--- config.mk ---
export PLATFORM = ihp-sg13g2
export DESIGN_NAME = hazard_ctrl_flat
export DESIGN_NICKNAME = d
export VERILOG_FILES = /design/src/rtl/pipe_pkg.sv /design/src/rtl/hazard_ctrl_if.sv /design/src/rtl/hazard_ctrl_mdu_seq.sv /design/src/rtl/hazard_ctrl.sv /design/src/flat_wrapper.sv
export SDC_FILE = /design/constraint.sdc
export NUM_CORES = 1
export LEC_CHECK = 0
export BUFFER_PORTS_ARGS = -buffer_cell sg13g2_buf_2
export CORE_ASPECT_RATIO = 0.9
export CORE_MARGIN = 22
export CORE_UTILIZATION = 40
export CTS_CLUSTER_DIAMETER = 40
export DETAILED_ROUTE_END_ITERATION = 16
export PLACE_DENSITY = 0.66
export SLEW_MARGIN = 20
export SYNTH_ARGS = -nofsm -noshare
export SYNTH_HDL_FRONTEND = slang
export SYNTH_SLANG_ARGS = --single-unit
--- constraint.sdc ---
create_clock -name clk -period 3 [get_ports clk]
set_clock_uncertainty 0.05 [all_clocks]
set_input_delay 0.9 -clock clk [delete_from_list [all_inputs] [get_ports clk]]
set_output_delay 0.9 -clock clk [all_outputs]
set_load 0.01 [all_outputs]
--- src/rtl/pipe_pkg.sv ---
// Shared pipeline definitions: RV32 opcode fields (instr[6:2]), hazard FSM encoding
// and source-register usage decode.
package pipe_pkg;

  localparam int unsigned OPC_W = 5;
  localparam int unsigned REG_W = 5;

  localparam logic [OPC_W-1:0] OPC_LOAD   = 5'b00000;
  localparam logic [OPC_W-1:0] OPC_OP_IMM = 5'b00100;
  localparam logic [OPC_W-1:0] OPC_AUIPC  = 5'b00101;
  localparam logic [OPC_W-1:0] OPC_STORE  = 5'b01000;
  localparam logic [OPC_W-1:0] OPC_OP     = 5'b01100;
  localparam logic [OPC_W-1:0] OPC_LUI    = 5'b01101;
  localparam logic [OPC_W-1:0] OPC_BRANCH = 5'b11000;
  localparam logic [OPC_W-1:0] OPC_JAL    = 5'b11011;

  typedef enum logic [0:0] {
    HZ_IDLE     = 1'b0,
    HZ_MDU_BUSY = 1'b1
  } hz_state_e;

  // Per-cycle pipeline control produced by the hazard controller
  typedef struct packed {
    logic stall;
    logic flush;
    logic mdu_last;
  } hz_ctrl_t;

  function automatic logic uses_rs1(input logic [OPC_W-1:0] opcode);
    return !((opcode == OPC_LUI) || (opcode == OPC_AUIPC) || (opcode == OPC_JAL));
  endfunction

  function automatic logic uses_rs2(input logic [OPC_W-1:0] opcode);
    return (opcode == OPC_OP) || (opcode == OPC_STORE) || (opcode == OPC_BRANCH);
  endfunction

endpackage

--- src/rtl/hazard_ctrl_if.sv ---
// Bundle between the pipeline (master) and the hazard controller (slave).
interface hazard_ctrl_if #(
  parameter int unsigned CNT_W = 32
);
  import pipe_pkg::*;

  logic [OPC_W-1:0] opcode_rg2;
  logic [OPC_W-1:0] opcode_rg3;
  logic             mext_rg2;
  logic [REG_W-1:0] rs1_rg2;
  logic [REG_W-1:0] rs2_rg2;
  logic [REG_W-1:0] rd_rg3;
  logic             br_taken_rg3;

  logic             stall_pc;
  logic             stall_rg1;
  logic             stall_rg2;
  logic             bubble_rg3;
  logic             flush_rg1;
  logic             flush_rg2;
  logic             haz;
  logic             mdu_last;
  logic [CNT_W-1:0] stall_cycles;

  modport master (
    output opcode_rg2, opcode_rg3, mext_rg2, rs1_rg2, rs2_rg2, rd_rg3, br_taken_rg3,
    input  stall_pc, stall_rg1, stall_rg2, bubble_rg3, flush_rg1, flush_rg2,
           haz, mdu_last, stall_cycles
  );

  modport slave (
    input  opcode_rg2, opcode_rg3, mext_rg2, rs1_rg2, rs2_rg2, rd_rg3, br_taken_rg3,
    output stall_pc, stall_rg1, stall_rg2, bubble_rg3, flush_rg1, flush_rg2,
           haz, mdu_last, stall_cycles
  );

endinterface

--- src/rtl/hazard_ctrl_mdu_seq.sv ---
// Multi-cycle M-extension sequencer: IDLE/MDU_BUSY FSM plus down-counter.
// Only instantiated when MDU_STALL_EN is defined.
module mdu_seq
  import pipe_pkg::*;
#(
  parameter int unsigned MDU_LAT = 4
) (
  input  logic clk,
  input  logic rst_n,
  input  logic br_taken,
  input  logic ld_use,
  input  logic mdu_op,
  output logic stall_c,
  output logic last_c
);

  localparam int unsigned CNT_BITS = (MDU_LAT > 2) ? $clog2(MDU_LAT) : 1;
  localparam logic [0:0]  ST_IDLE  = 1'(HZ_IDLE);
  localparam logic [0:0]  ST_BUSY  = 1'(HZ_MDU_BUSY);

  logic [0:0]          state_q, state_d;
  logic [CNT_BITS-1:0] cnt_q, cnt_d;

  // State and counter registers
  always_ff @(posedge clk or negedge rst_n) begin
    if (!rst_n) begin
      state_q <= ST_IDLE;
      cnt_q   <= '0;
    end else begin
      state_q <= state_d;
      cnt_q   <= cnt_d;
    end
  end

  // Next state and stall/last decode; a taken branch abandons any op in flight
  always_comb begin
    state_d = state_q;
    cnt_d   = cnt_q;
    stall_c = 1'b0;
    last_c  = 1'b0;
    if (br_taken) begin
      state_d = ST_IDLE;
      cnt_d   = '0;
    end else begin
      case (state_q)
        ST_IDLE: begin
          // Load-use wins: the MDU op starts once the load result is forwardable
          if (ld_use) begin
            stall_c = 1'b1;
          end else if (mdu_op) begin
            stall_c = 1'b1;
            cnt_d   = CNT_BITS'(MDU_LAT - 2);
            state_d = ST_BUSY;
          end
        end
        ST_BUSY: begin
          if (cnt_q != '0) begin
            stall_c = 1'b1;
            cnt_d   = cnt_q - CNT_BITS'(1);
          end else begin
            last_c  = 1'b1;
            state_d = ST_IDLE;
          end
        end
        default: begin
          state_d = ST_IDLE;
          cnt_d   = '0;
        end
      endcase
    end
  end

endmodule

--- src/rtl/hazard_ctrl.sv ---
// Load-use / MDU stall and branch flush controller feeding forwarding_unit.
// Optional feature macro: MDU_STALL_EN (multi-cycle M-extension sequencing).
module hazard_ctrl
  import pipe_pkg::*;
#(
  parameter int unsigned MDU_LAT = 4,
  parameter int unsigned CNT_W   = 32
) (
  input  logic          clk,
  input  logic          rst_n,
  hazard_ctrl_if.slave  bus
);

  logic     use_rs1;
  logic     use_rs2;
  logic     ld_use;
  logic     seq_stall;
  logic     seq_last;
  hz_ctrl_t ctrl;

  logic [CNT_W-1:0] stall_cnt_q;

  // Load-use detection against a load sitting in rg3
  always_comb begin
    use_rs1 = uses_rs1(bus.opcode_rg2);
    use_rs2 = uses_rs2(bus.opcode_rg2);
    ld_use  = (bus.opcode_rg3 == OPC_LOAD) && (bus.rd_rg3 != '0) &&
              ((use_rs1 && (bus.rs1_rg2 == bus.rd_rg3)) ||
               (use_rs2 && (bus.rs2_rg2 == bus.rd_rg3)));
  end

`ifdef MDU_STALL_EN
  logic mdu_op;
  assign mdu_op = (bus.opcode_rg2 == OPC_OP) && bus.mext_rg2;

  mdu_seq #(
    .MDU_LAT (MDU_LAT)
  ) u_mdu_seq (
    .clk      (clk),
    .rst_n    (rst_n),
    .br_taken (bus.br_taken_rg3),
    .ld_use   (ld_use),
    .mdu_op   (mdu_op),
    .stall_c  (seq_stall),
    .last_c   (seq_last)
  );
`else
  // Single-cycle MDU: only load-use can stall
  logic unused_cfg;
  assign unused_cfg = ^{bus.mext_rg2, 32'(MDU_LAT)};
  assign seq_stall  = ld_use;
  assign seq_last   = 1'b0;
`endif

  // Branch flush has top priority and suppresses any stall in the same cycle
  always_comb begin
    ctrl.flush    = bus.br_taken_rg3;
    ctrl.stall    = seq_stall && !bus.br_taken_rg3;
    ctrl.mdu_last = seq_last && !bus.br_taken_rg3;
  end

  assign bus.stall_pc   = ctrl.stall;
  assign bus.stall_rg1  = ctrl.stall;
  assign bus.stall_rg2  = ctrl.stall;
  assign bus.bubble_rg3 = ctrl.stall;
  assign bus.haz        = ctrl.stall;
  assign bus.flush_rg1  = ctrl.flush;
  assign bus.flush_rg2  = ctrl.flush;
  assign bus.mdu_last   = ctrl.mdu_last;

  // Saturating count of stalled cycles
  always_ff @(posedge clk or negedge rst_n) begin
    if (!rst_n) begin
      stall_cnt_q <= '0;
    end else if (ctrl.stall && (stall_cnt_q != '1)) begin
      stall_cnt_q <= stall_cnt_q + CNT_W'(1);
    end
  end

  assign bus.stall_cycles = stall_cnt_q;

endmodule

--- src/flat_wrapper.sv ---
// flat-port wrapper written by rule: the top's interface ports become plain ports
module hazard_ctrl_flat import pipe_pkg::*;
#(
  parameter int unsigned MDU_LAT = 4,
  parameter int unsigned CNT_W   = 32
)
  (clk, rst_n, bus_opcode_rg2, bus_opcode_rg3, bus_mext_rg2, bus_rs1_rg2, bus_rs2_rg2, bus_rd_rg3, bus_br_taken_rg3, bus_stall_pc, bus_stall_rg1, bus_stall_rg2, bus_bubble_rg3, bus_flush_rg1, bus_flush_rg2, bus_haz, bus_mdu_last, bus_stall_cycles);
  hazard_ctrl_if #(.CNT_W(CNT_W)) bus_i ();
  input  logic clk;
  input  logic rst_n;
  input wire logic [$bits(bus_i.opcode_rg2)-1:0] bus_opcode_rg2;
  input wire logic [$bits(bus_i.opcode_rg3)-1:0] bus_opcode_rg3;
  input wire logic [$bits(bus_i.mext_rg2)-1:0] bus_mext_rg2;
  input wire logic [$bits(bus_i.rs1_rg2)-1:0] bus_rs1_rg2;
  input wire logic [$bits(bus_i.rs2_rg2)-1:0] bus_rs2_rg2;
  input wire logic [$bits(bus_i.rd_rg3)-1:0] bus_rd_rg3;
  input wire logic [$bits(bus_i.br_taken_rg3)-1:0] bus_br_taken_rg3;
  output wire logic [$bits(bus_i.stall_pc)-1:0] bus_stall_pc;
  output wire logic [$bits(bus_i.stall_rg1)-1:0] bus_stall_rg1;
  output wire logic [$bits(bus_i.stall_rg2)-1:0] bus_stall_rg2;
  output wire logic [$bits(bus_i.bubble_rg3)-1:0] bus_bubble_rg3;
  output wire logic [$bits(bus_i.flush_rg1)-1:0] bus_flush_rg1;
  output wire logic [$bits(bus_i.flush_rg2)-1:0] bus_flush_rg2;
  output wire logic [$bits(bus_i.haz)-1:0] bus_haz;
  output wire logic [$bits(bus_i.mdu_last)-1:0] bus_mdu_last;
  output wire logic [$bits(bus_i.stall_cycles)-1:0] bus_stall_cycles;
  assign bus_i.opcode_rg2 = bus_opcode_rg2;
  assign bus_i.opcode_rg3 = bus_opcode_rg3;
  assign bus_i.mext_rg2 = bus_mext_rg2;
  assign bus_i.rs1_rg2 = bus_rs1_rg2;
  assign bus_i.rs2_rg2 = bus_rs2_rg2;
  assign bus_i.rd_rg3 = bus_rd_rg3;
  assign bus_i.br_taken_rg3 = bus_br_taken_rg3;
  assign bus_stall_pc = bus_i.stall_pc;
  assign bus_stall_rg1 = bus_i.stall_rg1;
  assign bus_stall_rg2 = bus_i.stall_rg2;
  assign bus_bubble_rg3 = bus_i.bubble_rg3;
  assign bus_flush_rg1 = bus_i.flush_rg1;
  assign bus_flush_rg2 = bus_i.flush_rg2;
  assign bus_haz = bus_i.haz;
  assign bus_mdu_last = bus_i.mdu_last;
  assign bus_stall_cycles = bus_i.stall_cycles;
  hazard_ctrl #(.MDU_LAT(MDU_LAT), .CNT_W(CNT_W)) u_core (.clk(clk), .rst_n(rst_n), .bus(bus_i));
endmodule
==> results of run 1 <==
layout by cell type (no fill, tap or decap):
master / n
a21oi_1: 3
and2_1: 3
and4_1: 6
and4_2: 2
buf_1: 11
buf_2: 66
buf_4: 9
dfrbpq_1: 32
inv_1: 9
mux2_1: 1
nand2_1: 17
nand2b_1: 2
nand2b_2: 1
nand3_1: 15
nand4_1: 5
nor2_1: 6
nor2b_1: 2
nor3_1: 14
nor3_2: 1
nor4_1: 2
nor4_2: 10
o21ai_1: 1
or4_1: 1
tielo: 1
xnor2_1: 18
xor2_1: 20
power by group:
group	total (mW)	internal, mW	switching [mW]
sequential	0.564	0.564	0.000732
clock	0.201	0.109	0.0915
combinational	0.0331	0.0169	0.0161
total	0.799	0.690	0.108
through the flow:
stage	total power, mW	area (µm²)	std cells
global route	0.823	3990	258
CTS	0.805	3990	258
global placement	0.603	3860	249
finish	0.799	3990	258
detailed placement	0.604	3860	249
floorplan	0.581	3280	183
metal layers:
metal,GRT usage [%],vias up,wire length (µm)
Metal1,-,801,-
Metal2,12.7,609,3660
Metal3,8.32,7,2760
Metal4,0,0,17
Metal5,0,-,0
worst max-delay path: cells and delay by family:
kind                      cells  cell delay, ns
AOI/OAI and AO/OA             1            0.10
xor gates and xnor gates      1            0.09
and+or+nand+nor               3            0.44
buffers and inverters         2            0.21
area by class of cell:
cell class,instances,area share (%)
sequential,32,39.3
multi-input combinational,130,39.0
timing repair buffer,77,17.0
clock buffer,9,3.27
inverter,9,1.23
tie,1,0.182
worst max path at each step:
| stage | from | end | slack [ns] | cells after the start |
|---|---|---|---|---|
| 6_report | bus_rd_rg3[0] | bus_haz | 0.30 | 7 |
| 5_1_grt | bus_rd_rg3[1] | bus_haz | 0.18 | 7 |
| 4_1_cts | bus_rd_rg3[0] | bus_stall_rg2 | 0.30 | 7 |
| 3_5_place_dp | bus_rd_rg3[0] | bus_stall_rg2 | 0.31 | 7 |
| 3_3_place_gp | bus_rd_rg3[0] | bus_stall_pc | 0.31 | 7 |
| 2_1_floorplan | bus_opcode_rg3[4] | bus_haz | 0.37 | 4 |
kinds of logic (layout without fill, tap and decap cells):
kind of cell / count (synthesis) / count (layout) / share of synthesized area, %
DFF: 32 / 32 / 47.8
muxes: 1 / 1 / 0.553
buffers and inverters: 20 / 95 / 4.48
and+or+nand+nor: 87 / 87 / 29.0
AOI/OAI and AO/OA: 4 / 4 / 1.11
xor gates and xnor gates: 38 / 38 / 16.8
other: 1 / 1 / 0.221
==> metrics.txt, run 1 <==
# TYPE chip_impl_metric gauge
chip_impl_metric{name="synthesis.nets",unit=""} 212
chip_impl_metric{name="irDropWorstVdd",unit="V"} 0.00242
chip_impl_info{name="cts_tree",value="built"} 1
chip_impl_metric{name="insertedDiodeCount",unit=""} 0
chip_impl_metric{name="hold_viol_final",unit=""} 0
chip_impl_metric{name="cts_hold_repair.buffers",unit=""} 0
chip_impl_metric{name="clk-insertion-delay-late",unit="ns"} 0.22
chip_impl_metric{name="cts_sinks",unit=""} 32
chip_impl_metric{name="design.final.nets",unit=""} 289
chip_impl_metric{name="num_rows",unit=""} 22
chip_impl_metric{name="critPathRequiredTime",unit="ns"} 2.05
chip_impl_metric{name="deepest_clock_path_buffer_count",unit=""} 2
chip_impl_info{name="critical-path-slowest-cell",value="nor3_1"} 1
chip_impl_metric{name="synth.cell_area",unit="µm²"} 3280
chip_impl_metric{name="cts_resized",unit=""} 0
chip_impl_metric{name="pins_over_their_fanout_limit",unit=""} 0
chip_impl_metric{name="cts-htree-levels",unit=""} 3
chip_impl_metric{name="min_period",unit="ns"} 2.70
chip_impl_info{name="most_frequent_cell_on_the_critical_path",value="buf_2"} 1
chip_impl_metric{name="vias_in_the_first_global_route",unit=""} 1599
chip_impl_metric{name="yosysTopAreaCellShare",unit="%"} 47.8
chip_impl_metric{name="post-cts-setup-buffer-count",unit=""} 0
chip_impl_metric{name="place_hpwl",unit="µm"} 5410
chip_impl_metric{name="tapcell.inserted",unit=""} 0
chip_impl_metric{name="final.setup.worst_slack",unit="ns"} 0.305
chip_impl_info{name="ys_dominant_reg_cell",value="dfrbpq_1"} 1
chip_impl_info{name="type_of_the_most_critical_hold_path",value="reg -> reg"} 1
chip_impl_metric{name="utilization",unit="%"} 50.5
chip_impl_metric{name="fmax",unit="MHz"} 371
chip_impl_metric{name="largest_register_ff_count",unit=""} 32
chip_impl_metric{name="globalRoute.totalOverflow",unit=""} 0
chip_impl_metric{name="n_fill_cell",unit=""} 480
chip_impl_metric{name="power_density",unit="nW/µm²"} 200
chip_impl_info{name="regToRegStartpoint",value="u_core.bus.stall_cycles[0]"} 1
chip_impl_metric{name="synth.yosys.warnings",unit=""} 1
chip_impl_metric{name="synth-seq-cells",unit=""} 32
chip_impl_info{name="cp-end-kind",value="output pin"} 1
chip_impl_metric{name="design.core.area",unit="µm²"} 7900
chip_impl_metric{name="avgSynthCellArea",unit="µm²"} 17.9
chip_impl_metric{name="slew_violations",unit=""} 0
chip_impl_metric{name="routed-via-count",unit=""} 1417
chip_impl_metric{name="remaining_drc_errors",unit=""} 0
chip_impl_metric{name="routed_via_density",unit=""} 5.49
chip_impl_metric{name="layout-drive-gt1-share",unit="%"} 34.5
chip_impl_metric{name="grt.total_usage",unit="%"} 5.13
chip_impl_metric{name="power.static_leakage",unit="nW"} 259
chip_impl_metric{name="ff_to_ff_setup_slack",unit="ns"} 1.43
chip_impl_info{name="unrepaired_setup_endpoints_after_global_routing",value="no"} 1
chip_impl_metric{name="final-setup-viol-count",unit=""} 0
chip_impl_info{name="cts_root_cell",value="buf_4"} 1
chip_impl_info{name="synthTopCellsByArea",value="dfrbpq_1 (48%), xor2_1 (8.8%), xnor2_1 (8.0%)"} 1
chip_impl_metric{name="floorplan.initialDensity",unit="%"} 41.5
chip_impl_metric{name="pre_cts_slack",unit="ns"} 0.309
chip_impl_metric{name="initialDrtViolationCount",unit=""} 51
chip_impl_metric{name="syn-instance-count",unit=""} 183
chip_impl_info{name="worst_hold_startpoint",value="u_core.bus.stall_cycles[12]"} 1
chip_impl_metric{name="timing.setup.tns",unit="ns"} 0
chip_impl_metric{name="die_y",unit="µm"} 130
chip_impl_metric{name="drt-wirelength-per-cell",unit="µm"} 25.0
chip_impl_metric{name="worst_setup_hold_path_clk_slew",unit="ns"} 0.03
chip_impl_metric{name="grt_first_pass_wirelength",unit="µm"} 10100
chip_impl_metric{name="place.port_buffers",unit=""} 66
chip_impl_metric{name="multi_input_area",unit="µm²"} 1560
chip_impl_metric{name="detail-route-antenna-nets",unit=""} 0
chip_impl_info{name="end_of_the_worst_hold_path",value="u_core.bus.stall_cycles[12]"} 1
chip_impl_metric{name="worst-slew-pin-transition",unit="ns"} 0.219
chip_impl_metric{name="slew_headroom",unit="%"} 91.2
chip_impl_metric{name="worstPathArrival",unit="ns"} 1.75
chip_impl_metric{name="fin_worst_hold_slack",unit="ns"} 0.233
chip_impl_metric{name="die_area",unit="µm²"} 18100
chip_impl_metric{name="ys_seq_area_share",unit="%"} 47.8
chip_impl_metric{name="final_weighted_congestion_in_routability_driven_placement",unit=""} 0.524
chip_impl_metric{name="worstHoldPathCells",unit=""} 1
chip_impl_info{name="capturing_point_of_the_worst_reg2reg_path",value="u_core.bus.stall_cycles[9]"} 1
chip_impl_info{name="synth_area_leader_cell",value="dfrbpq_1"} 1
chip_impl_metric{name="drt_pre_antenna_iters",unit=""} 4
chip_impl_info{name="synth_most_common_cell",value="dfrbpq_1"} 1
chip_impl_metric{name="crit_fanout",unit=""} 6
chip_impl_metric{name="netlist-cell-type-count",unit=""} 26
chip_impl_metric{name="syn_to_final_growth",unit="%"} 21.7
chip_impl_info{name="crit_type",value="in -> out"} 1
chip_impl_info{name="post_synth_most_frequent_cells",value="dfrbpq_1 (32), xor2_1 (20), xnor2_1 (18), nand2_1 (17), nand3_1 (15)"} 1
chip_impl_info{name="series_of_cell_instances_along_the_critical_path",value="buf_2, xnor2_1, nand3_1, nor3_1, a21oi_1, nor2b_1, buf_2"} 1
chip_impl_metric{name="slowest_delay",unit="ns"} 0.17
chip_impl_metric{name="finalWirelength",unit="µm"} 6440
chip_impl_metric{name="grt_antenna_before_repair",unit=""} 0
chip_impl_metric{name="drv_cap",unit=""} 0
chip_impl_metric{name="timing.final.crit_share",unit="%"} 89.8
chip_impl_metric{name="cts_inserted_buffers",unit=""} 9
chip_impl_metric{name="grt_max_degree",unit=""} 9
chip_impl_info{name="run_status",value="finished clean"} 1
chip_impl_metric{name="area.sequential",unit="µm²"} 1570
chip_impl_metric{name="r2r_cells",unit=""} 7
chip_impl_metric{name="die_width",unit="µm"} 139
chip_impl_info{name="startpoint_type",value="input pin"} 1
chip_impl_metric{name="ios",unit=""} 69
Power figures use the tool's default switching activity.
==> run 2: changes to the inputs <==
--- a/config.mk
+++ b/config.mk
@@ -8,10 +8,10 @@
 export BUFFER_PORTS_ARGS = -buffer_cell sg13g2_buf_2
 export CORE_ASPECT_RATIO = 0.9
 export CORE_MARGIN = 22
-export CORE_UTILIZATION = 40
+export CORE_UTILIZATION = 55
 export CTS_CLUSTER_DIAMETER = 40
 export DETAILED_ROUTE_END_ITERATION = 16
-export PLACE_DENSITY = 0.66
+export PLACE_DENSITY = 0.87
 export SLEW_MARGIN = 20
 export SYNTH_ARGS = -nofsm -noshare
 export SYNTH_HDL_FRONTEND = slang
==> metrics.txt, run 2 (synthesis results as in run 1) <==
# TYPE chip_impl_metric gauge
chip_impl_info{name="most_frequent_cell_on_the_critical_path",value="buf_2"} 1
chip_impl_info{name="layout.cells.most_common",value="buf_2"} 1
chip_impl_metric{name="slew_violations",unit=""} 0
chip_impl_metric{name="grt_max_degree",unit=""} 9
chip_impl_metric{name="tapcell.inserted",unit=""} 0
chip_impl_metric{name="cts_inserted_buffers",unit=""} 9
chip_impl_metric{name="cp_num_cells",unit=""} 7
chip_impl_metric{name="floorplan.initialDensity",unit="%"} 56.3
chip_impl_metric{name="cts_sinks",unit=""} 32
chip_impl_metric{name="cts-htree-levels",unit=""} 3
chip_impl_info{name="capturing_point_of_the_worst_reg2reg_path",value="u_core.bus.stall_cycles[23]"} 1
chip_impl_info{name="path_delay_family",value="simple AND/OR/NAND/NOR gates"} 1
chip_impl_metric{name="power_density",unit="nW/µm²"} 199
chip_impl_metric{name="routed_via_density",unit=""} 5.44
chip_impl_info{name="regToRegStartpoint",value="u_core.bus.stall_cycles[0]"} 1
chip_impl_info{name="crit_type",value="in -> out"} 1
chip_impl_info{name="cp-end-kind",value="output pin"} 1
chip_impl_metric{name="detailed_place.area",unit="µm²"} 3870
chip_impl_metric{name="final_weighted_congestion_in_routability_driven_placement",unit=""} 0.536
chip_impl_metric{name="insertedDiodeCount",unit=""} 0
chip_impl_metric{name="cts_hold_repair.buffers",unit=""} 0
chip_impl_metric{name="numPlacedInstances",unit=""} 250
chip_impl_metric{name="grt.metal3_usage",unit="%"} 8.67
chip_impl_metric{name="n_fill_cell",unit=""} 277
chip_impl_metric{name="stdcell_area",unit="µm²"} 4000
chip_impl_info{name="cts_tree",value="built"} 1
chip_impl_metric{name="drt-wirelength-per-cell",unit="µm"} 24.4
chip_impl_metric{name="grt_antenna_before_repair",unit=""} 0
chip_impl_metric{name="cts_resized",unit=""} 0
chip_impl_metric{name="final-setup-viol-count",unit=""} 0
chip_impl_info{name="unrepaired_setup_endpoints_after_global_routing",value="no"} 1
chip_impl_metric{name="timing.final.crit_share",unit="%"} 89.5
chip_impl_info{name="startpoint_type",value="input pin"} 1
chip_impl_metric{name="pins_over_their_fanout_limit",unit=""} 0
chip_impl_metric{name="globalRoute.totalOverflow",unit=""} 0
chip_impl_metric{name="vias_in_the_first_global_route",unit=""} 1492
chip_impl_metric{name="place.port_buffers",unit=""} 66
chip_impl_metric{name="largest_register_ff_count",unit=""} 32
chip_impl_metric{name="ios",unit=""} 69
chip_impl_metric{name="crit_fanout",unit=""} 6
chip_impl_metric{name="critical_path_buf_inv_count",unit=""} 2
chip_impl_info{name="critical-path-slowest-cell",value="nor4_1"} 1
chip_impl_metric{name="fmax",unit="MHz"} 372
chip_impl_metric{name="detail-route-antenna-nets",unit=""} 0
chip_impl_metric{name="die_y",unit="µm"} 117
chip_impl_metric{name="power.static_leakage",unit="nW"} 136
chip_impl_metric{name="critPathRequiredTime",unit="ns"} 2.05
chip_impl_metric{name="ff_to_ff_setup_slack",unit="ns"} 1.38
chip_impl_metric{name="use_metal4",unit="%"} 0
chip_impl_metric{name="fin_worst_hold_slack",unit="ns"} 0.235
chip_impl_info{name="crit_path_end",value="bus_bubble_rg3"} 1
chip_impl_metric{name="deepest_clock_path_buffer_count",unit=""} 2
chip_impl_metric{name="worst_setup_hold_path_clk_slew",unit="ns"} 0.04
chip_impl_metric{name="post-cts-setup-buffer-count",unit=""} 0
chip_impl_metric{name="design.core.area",unit="µm²"} 5830
chip_impl_info{name="leading_cell_types_in_the_layout_fill_and_taps_excluded",value="buf_2 (66), dfrbpq_1 (32), xor2_1 (20)"} 1
chip_impl_metric{name="finalWirelength",unit="µm"} 6320
chip_impl_metric{name="routed-via-count",unit=""} 1408
chip_impl_info{name="crit_path_start",value="bus_rd_rg3[0]"} 1
chip_impl_metric{name="irDropWorstVdd",unit="V"} 0.00231
chip_impl_info{name="run_status",value="finished clean"} 1
chip_impl_metric{name="initialDrtViolationCount",unit=""} 37
chip_impl_metric{name="stdcell_count",unit=""} 259
chip_impl_metric{name="die_area",unit="µm²"} 14700
chip_impl_metric{name="grt.total_usage",unit="%"} 6.11
chip_impl_metric{name="min_period",unit="ns"} 2.68
chip_impl_metric{name="slowest_delay",unit="ns"} 0.19
chip_impl_metric{name="slew_headroom",unit="%"} 89.7
chip_impl_metric{name="syn_to_final_growth",unit="%"} 21.9
chip_impl_metric{name="drv_cap",unit=""} 0
chip_impl_metric{name="metal2_usage",unit="%"} 16.7
chip_impl_metric{name="hold_viol_final",unit=""} 0
chip_impl_info{name="cts_root_cell",value="buf_4"} 1
chip_impl_metric{name="drt_pre_antenna_iters",unit=""} 4
chip_impl_metric{name="place_hpwl",unit="µm"} 5380
chip_impl_metric{name="utilization",unit="%"} 68.6
chip_impl_info{name="type_of_the_most_critical_hold_path",value="reg -> reg"} 1
chip_impl_metric{name="num_rows",unit=""} 19
chip_impl_metric{name="layout-drive-gt1-share",unit="%"} 34.4
chip_impl_info{name="series_of_cell_instances_along_the_critical_path",value="buf_2, xnor2_1, nand3_1, nor4_1, a21oi_1, nor2b_1, buf_2"} 1
chip_impl_metric{name="worst-slew-pin-transition",unit="ns"} 0.259
chip_impl_metric{name="remaining_drc_errors",unit=""} 0
chip_impl_metric{name="timing.setup.tns",unit="ns"} 0
chip_impl_info{name="global_route.peak_usage_layer",value="Metal2"} 1
chip_impl_metric{name="clk-insertion-delay-late",unit="ns"} 0.21
chip_impl_metric{name="design.final.nets",unit=""} 290
chip_impl_metric{name="worstPathArrival",unit="ns"} 1.73
chip_impl_metric{name="die_width",unit="µm"} 125
chip_impl_metric{name="r2r_cells",unit=""} 7
chip_impl_metric{name="grt_first_pass_wirelength",unit="µm"} 9700
-- run 2: changes by cell type in the layout (fill, tap and decap cells not counted) --
cell,previous run,this run
buf_1,11,12
-- run 2: routing by layer --
metal	up-vias	wire (µm)
Metal4	0	77
Metal1	808	-
Metal5	-	0
Metal2	588	3780
Metal3	12	2450
-- run 2: final cells by class --
class	count	area (µm²)	share of cell area, %
flip-flops and latches	32	1570	39.2
multi-input cells	130	1560	39.0
clock buffers	9	131	3.27
tie cells	1	7.26	0.181
inverters	9	49.0	1.23
repair buffers	78	686	17.2
-- run 2: worst register-to-register path, delay by kind of cell, from the launching register on --
| kind | cells | stage delay (ns) |
|---|---|---|
| simple gates | 5 | 0.90 |
| buf+inv | 1 | 0.16 |
| xor+xnor | 1 | 0.14 |
| flops | 1 | 0.25 |
-- run 2: worst min path at each step --
stage / from / end / slack [ns] / cells past startpoint
finish: u_core.bus.stall_cycles[3] / u_core.bus.stall_cycles[3] / 0.24 / 1
global placement: u_core.bus.stall_cycles[30] / u_core.bus.stall_cycles[30] / 0.23 / 1
floorplan: u_core.bus.stall_cycles[3] / u_core.bus.stall_cycles[3] / 0.24 / 1
global route: u_core.bus.stall_cycles[3] / u_core.bus.stall_cycles[3] / 0.25 / 1
CTS: u_core.bus.stall_cycles[3] / u_core.bus.stall_cycles[3] / 0.24 / 1
detailed placement: u_core.bus.stall_cycles[3] / u_core.bus.stall_cycles[3] / 0.23 / 1
-- run 2: power by group --
group	total (mW)	internal (mW)	switching [mW]
clock	0.199	0.109	0.0896
combinational	0.0335	0.0171	0.0163
sequential	0.565	0.564	0.000755
-- run 2: through the flow --
stage	power, mW	setup WS [ns]
after global placement	0.603	0.323
after global routing	0.819	0.172
after detailed placement	0.604	0.306
final	0.797	0.315
after floorplan	0.581	0.366
after CTS	0.803	0.304
==> run 3: changes to the inputs <==
--- a/config.mk
+++ b/config.mk
@@ -5,13 +5,13 @@
 export SDC_FILE = /design/constraint.sdc
 export NUM_CORES = 1
 export LEC_CHECK = 0
-export BUFFER_PORTS_ARGS = -buffer_cell sg13g2_buf_2
 export CORE_ASPECT_RATIO = 0.9
 export CORE_MARGIN = 22
-export CORE_UTILIZATION = 55
+export CORE_UTILIZATION = 65
 export CTS_CLUSTER_DIAMETER = 40
 export DETAILED_ROUTE_END_ITERATION = 16
-export PLACE_DENSITY = 0.87
+export DONT_BUFFER_PORTS = 1
+export PLACE_DENSITY = 0.85
 export SLEW_MARGIN = 20
 export SYNTH_ARGS = -nofsm -noshare
 export SYNTH_HDL_FRONTEND = slang
==> metrics.txt, run 3 (synthesis results as in run 1) <==
# TYPE chip_impl_metric gauge
chip_impl_metric{name="pwr-share-seq",unit="%"} 72.6
chip_impl_info{name="unrepaired_setup_endpoints_after_global_routing",value="no"} 1
chip_impl_metric{name="power_density",unit="nW/µm²"} 231
chip_impl_info{name="highest_layer",value="Metal4"} 1
chip_impl_info{name="type_of_the_most_critical_hold_path",value="reg -> reg"} 1
chip_impl_metric{name="combPwrFrac",unit="%"} 1.4
chip_impl_info{name="crit_type",value="in -> out"} 1
chip_impl_metric{name="power.static_leakage",unit="nW"} 105
chip_impl_metric{name="critPathRequiredTime",unit="ns"} 2.05
chip_impl_metric{name="routed-via-count",unit=""} 1263
chip_impl_metric{name="worst-slew-pin-transition",unit="ns"} 0.237
chip_impl_metric{name="detail-route-antenna-nets",unit=""} 0
chip_impl_metric{name="drt-wirelength-per-cell",unit="µm"} 31.4
chip_impl_info{name="critical-path-slowest-cell",value="buf_1"} 1
chip_impl_metric{name="die_width",unit="µm"} 119
chip_impl_metric{name="fmax",unit="MHz"} 387
chip_impl_info{name="cts_root_cell",value="buf_4"} 1
chip_impl_metric{name="grt_max_degree",unit=""} 33
chip_impl_metric{name="cts-htree-levels",unit=""} 3
chip_impl_metric{name="tapcell.inserted",unit=""} 0
chip_impl_metric{name="final-setup-viol-count",unit=""} 0
chip_impl_metric{name="metal2_length",unit="µm"} 3530
chip_impl_metric{name="numPlacedInstances",unit=""} 179
chip_impl_metric{name="final_weighted_congestion_in_routability_driven_placement",unit=""} 0.527
chip_impl_metric{name="floorplan.initialDensity",unit="%"} 68.6
chip_impl_metric{name="insertedDiodeCount",unit=""} 0
chip_impl_metric{name="cts_hold_repair.buffers",unit=""} 0
chip_impl_metric{name="place_hpwl",unit="µm"} 4740
chip_impl_metric{name="detailroute.wirelength.metal3",unit="µm"} 2250
chip_impl_metric{name="stdcell_count",unit=""} 188
chip_impl_metric{name="ff_to_ff_setup_slack",unit="ns"} 1.35
chip_impl_metric{name="drv_cap",unit=""} 0
chip_impl_info{name="leading_cell_types_in_the_layout_fill_and_taps_excluded",value="dfrbpq_1 (32), xor2_1 (20), xnor2_1 (18)"} 1
chip_impl_metric{name="design.final.nets",unit=""} 219
chip_impl_info{name="crit_path_start",value="bus_opcode_rg3[4]"} 1
chip_impl_metric{name="grt_antenna_before_repair",unit=""} 0
chip_impl_metric{name="cts_resized",unit=""} 0
chip_impl_metric{name="largest_register_ff_count",unit=""} 32
chip_impl_info{name="run_status",value="finished clean"} 1
chip_impl_metric{name="worst_setup_hold_path_clk_slew",unit="ns"} 0.04
chip_impl_metric{name="hold_viol_final",unit=""} 0
chip_impl_metric{name="syn_to_final_growth",unit="%"} 2.54
chip_impl_metric{name="slowest_delay",unit="ns"} 0.22
chip_impl_info{name="cts_tree",value="built"} 1
chip_impl_metric{name="post-cts-setup-buffer-count",unit=""} 0
chip_impl_metric{name="wl_metal4",unit="µm"} 126
chip_impl_metric{name="timing.final.crit_share",unit="%"} 86.1
chip_impl_metric{name="vias_in_the_first_global_route",unit=""} 1324
chip_impl_metric{name="power",unit="mW"} 0.779
chip_impl_metric{name="deepest_clock_path_buffer_count",unit=""} 2
chip_impl_metric{name="num_rows",unit=""} 17
chip_impl_metric{name="power.share.clock",unit="%"} 26.1
chip_impl_info{name="layout.cells.most_common",value="dfrbpq_1"} 1
chip_impl_metric{name="min_period",unit="ns"} 2.58
chip_impl_info{name="worst_hold_startpoint",value="u_core.bus.stall_cycles[7]"} 1
chip_impl_metric{name="layout-drive-gt1-share",unit="%"} 12.2
chip_impl_metric{name="power_switching_share",unit="%"} 12.7
chip_impl_metric{name="grt_first_pass_wirelength",unit="µm"} 9220
chip_impl_metric{name="routed_via_density",unit=""} 6.72
chip_impl_metric{name="grt.total_usage",unit="%"} 6.57
chip_impl_metric{name="p_int",unit="mW"} 0.680
chip_impl_metric{name="crit_fanout",unit=""} 6
chip_impl_metric{name="initialDrtViolationCount",unit=""} 71
chip_impl_info{name="startpoint_type",value="input pin"} 1
chip_impl_metric{name="total_switching_power",unit="mW"} 0.0988
chip_impl_metric{name="worstPathArrival",unit="ns"} 1.63
chip_impl_metric{name="ios",unit=""} 69
chip_impl_metric{name="die_area",unit="µm²"} 13200
chip_impl_metric{name="cts_inserted_buffers",unit=""} 9
chip_impl_info{name="regToRegStartpoint",value="u_core.bus.stall_cycles[0]"} 1
chip_impl_info{name="series_of_cell_instances_along_the_critical_path",value="or4_1, nor4_2, nor2b_1, buf_1"} 1
chip_impl_metric{name="die_y",unit="µm"} 111
chip_impl_metric{name="remaining_drc_errors",unit=""} 0
chip_impl_metric{name="design.core.area",unit="µm²"} 4780
chip_impl_metric{name="pins_over_their_fanout_limit",unit=""} 0
chip_impl_metric{name="place.port_buffers",unit=""} 0
chip_impl_metric{name="n_fill_cell",unit=""} 211
chip_impl_metric{name="clk-insertion-delay-late",unit="ns"} 0.22
chip_impl_metric{name="slew_violations",unit=""} 0
chip_impl_metric{name="slew_headroom",unit="%"} 90.5
chip_impl_metric{name="irDropWorstVdd",unit="V"} 0.00195
chip_impl_metric{name="drt_pre_antenna_iters",unit=""} 4
chip_impl_metric{name="globalRoute.totalOverflow",unit=""} 0
chip_impl_metric{name="cts_sinks",unit=""} 32
chip_impl_metric{name="finalWirelength",unit="µm"} 5910
chip_impl_info{name="cp-end-kind",value="output pin"} 1
chip_impl_metric{name="timing.setup.tns",unit="ns"} 0
run 3: cell types whose count changed in the layout (fill, tap and decap cells not counted), sizes merged:
cell,previous run,this run
buf,87,16
run 3: worst paths after layout:
path	depth (start not counted)	end
min in group asynchronous	0	u_core.bus.stall_cycles[25]
setup / recovery	4	bus_stall_rg2
hold / removal	1	u_core.bus.stall_cycles[7]
max in group asynchronous	0	u_core.bus.stall_cycles[2]
hold reg to reg	1	u_core.bus.stall_cycles[7]
setup reg to reg	7	u_core.bus.stall_cycles[22]
run 3: layer usage:
metal   GRT usage (%)  vias to the layer above
Metal1              -                      662
Metal2           18.3                      574
Metal4          0.217                        0
Metal5              0                        -
Metal3           8.98                       27
run 3: area by class of cell:
cell class / count / area, µm² / area share, %
sequential: 32 / 1570 / 46.6
multi-input combinational: 130 / 1560 / 46.3
clock buffer: 9 / 131 / 3.88
timing repair buffer: 7 / 50.8 / 1.51
inverter: 9 / 49.0 / 1.46
tie: 1 / 7.26 / 0.216
run 3: power groups by stage:
stage                     logic [mW]  registers, mW  clock network [mW]
after floorplan               0.0104          0.571                   0
after global placement       0.00973          0.571                   0
after detailed placement      0.0104          0.571                   0
after CTS                     0.0104          0.565               0.209
after global routing          0.0118          0.564               0.225
final                         0.0106          0.565               0.203
run 3: per-stage QoR:
| step | util (%) | instance area, µm² | hold WS, ns | setup slack [ns] |
|---|---|---|---|---|
| after floorplan | - | 3280 | 0.240 | 0.366 |
| after global placement | 67.6 | 3230 | 0.263 | 0.432 |
| after detailed placement | 67.6 | 3230 | 0.270 | 0.413 |
| after CTS | 70.4 | 3360 | 0.280 | 0.413 |
| after global routing | 70.4 | 3360 | 0.290 | 0.304 |
| final | 70.4 | 3360 | 0.276 | 0.417 |
run 3: worst max-delay path: cells and delay by family:
family / cells / cell delay, ns
buffers and inverters: 1 / 0.22
AND/OR/NAND/NOR: 3 / 0.51
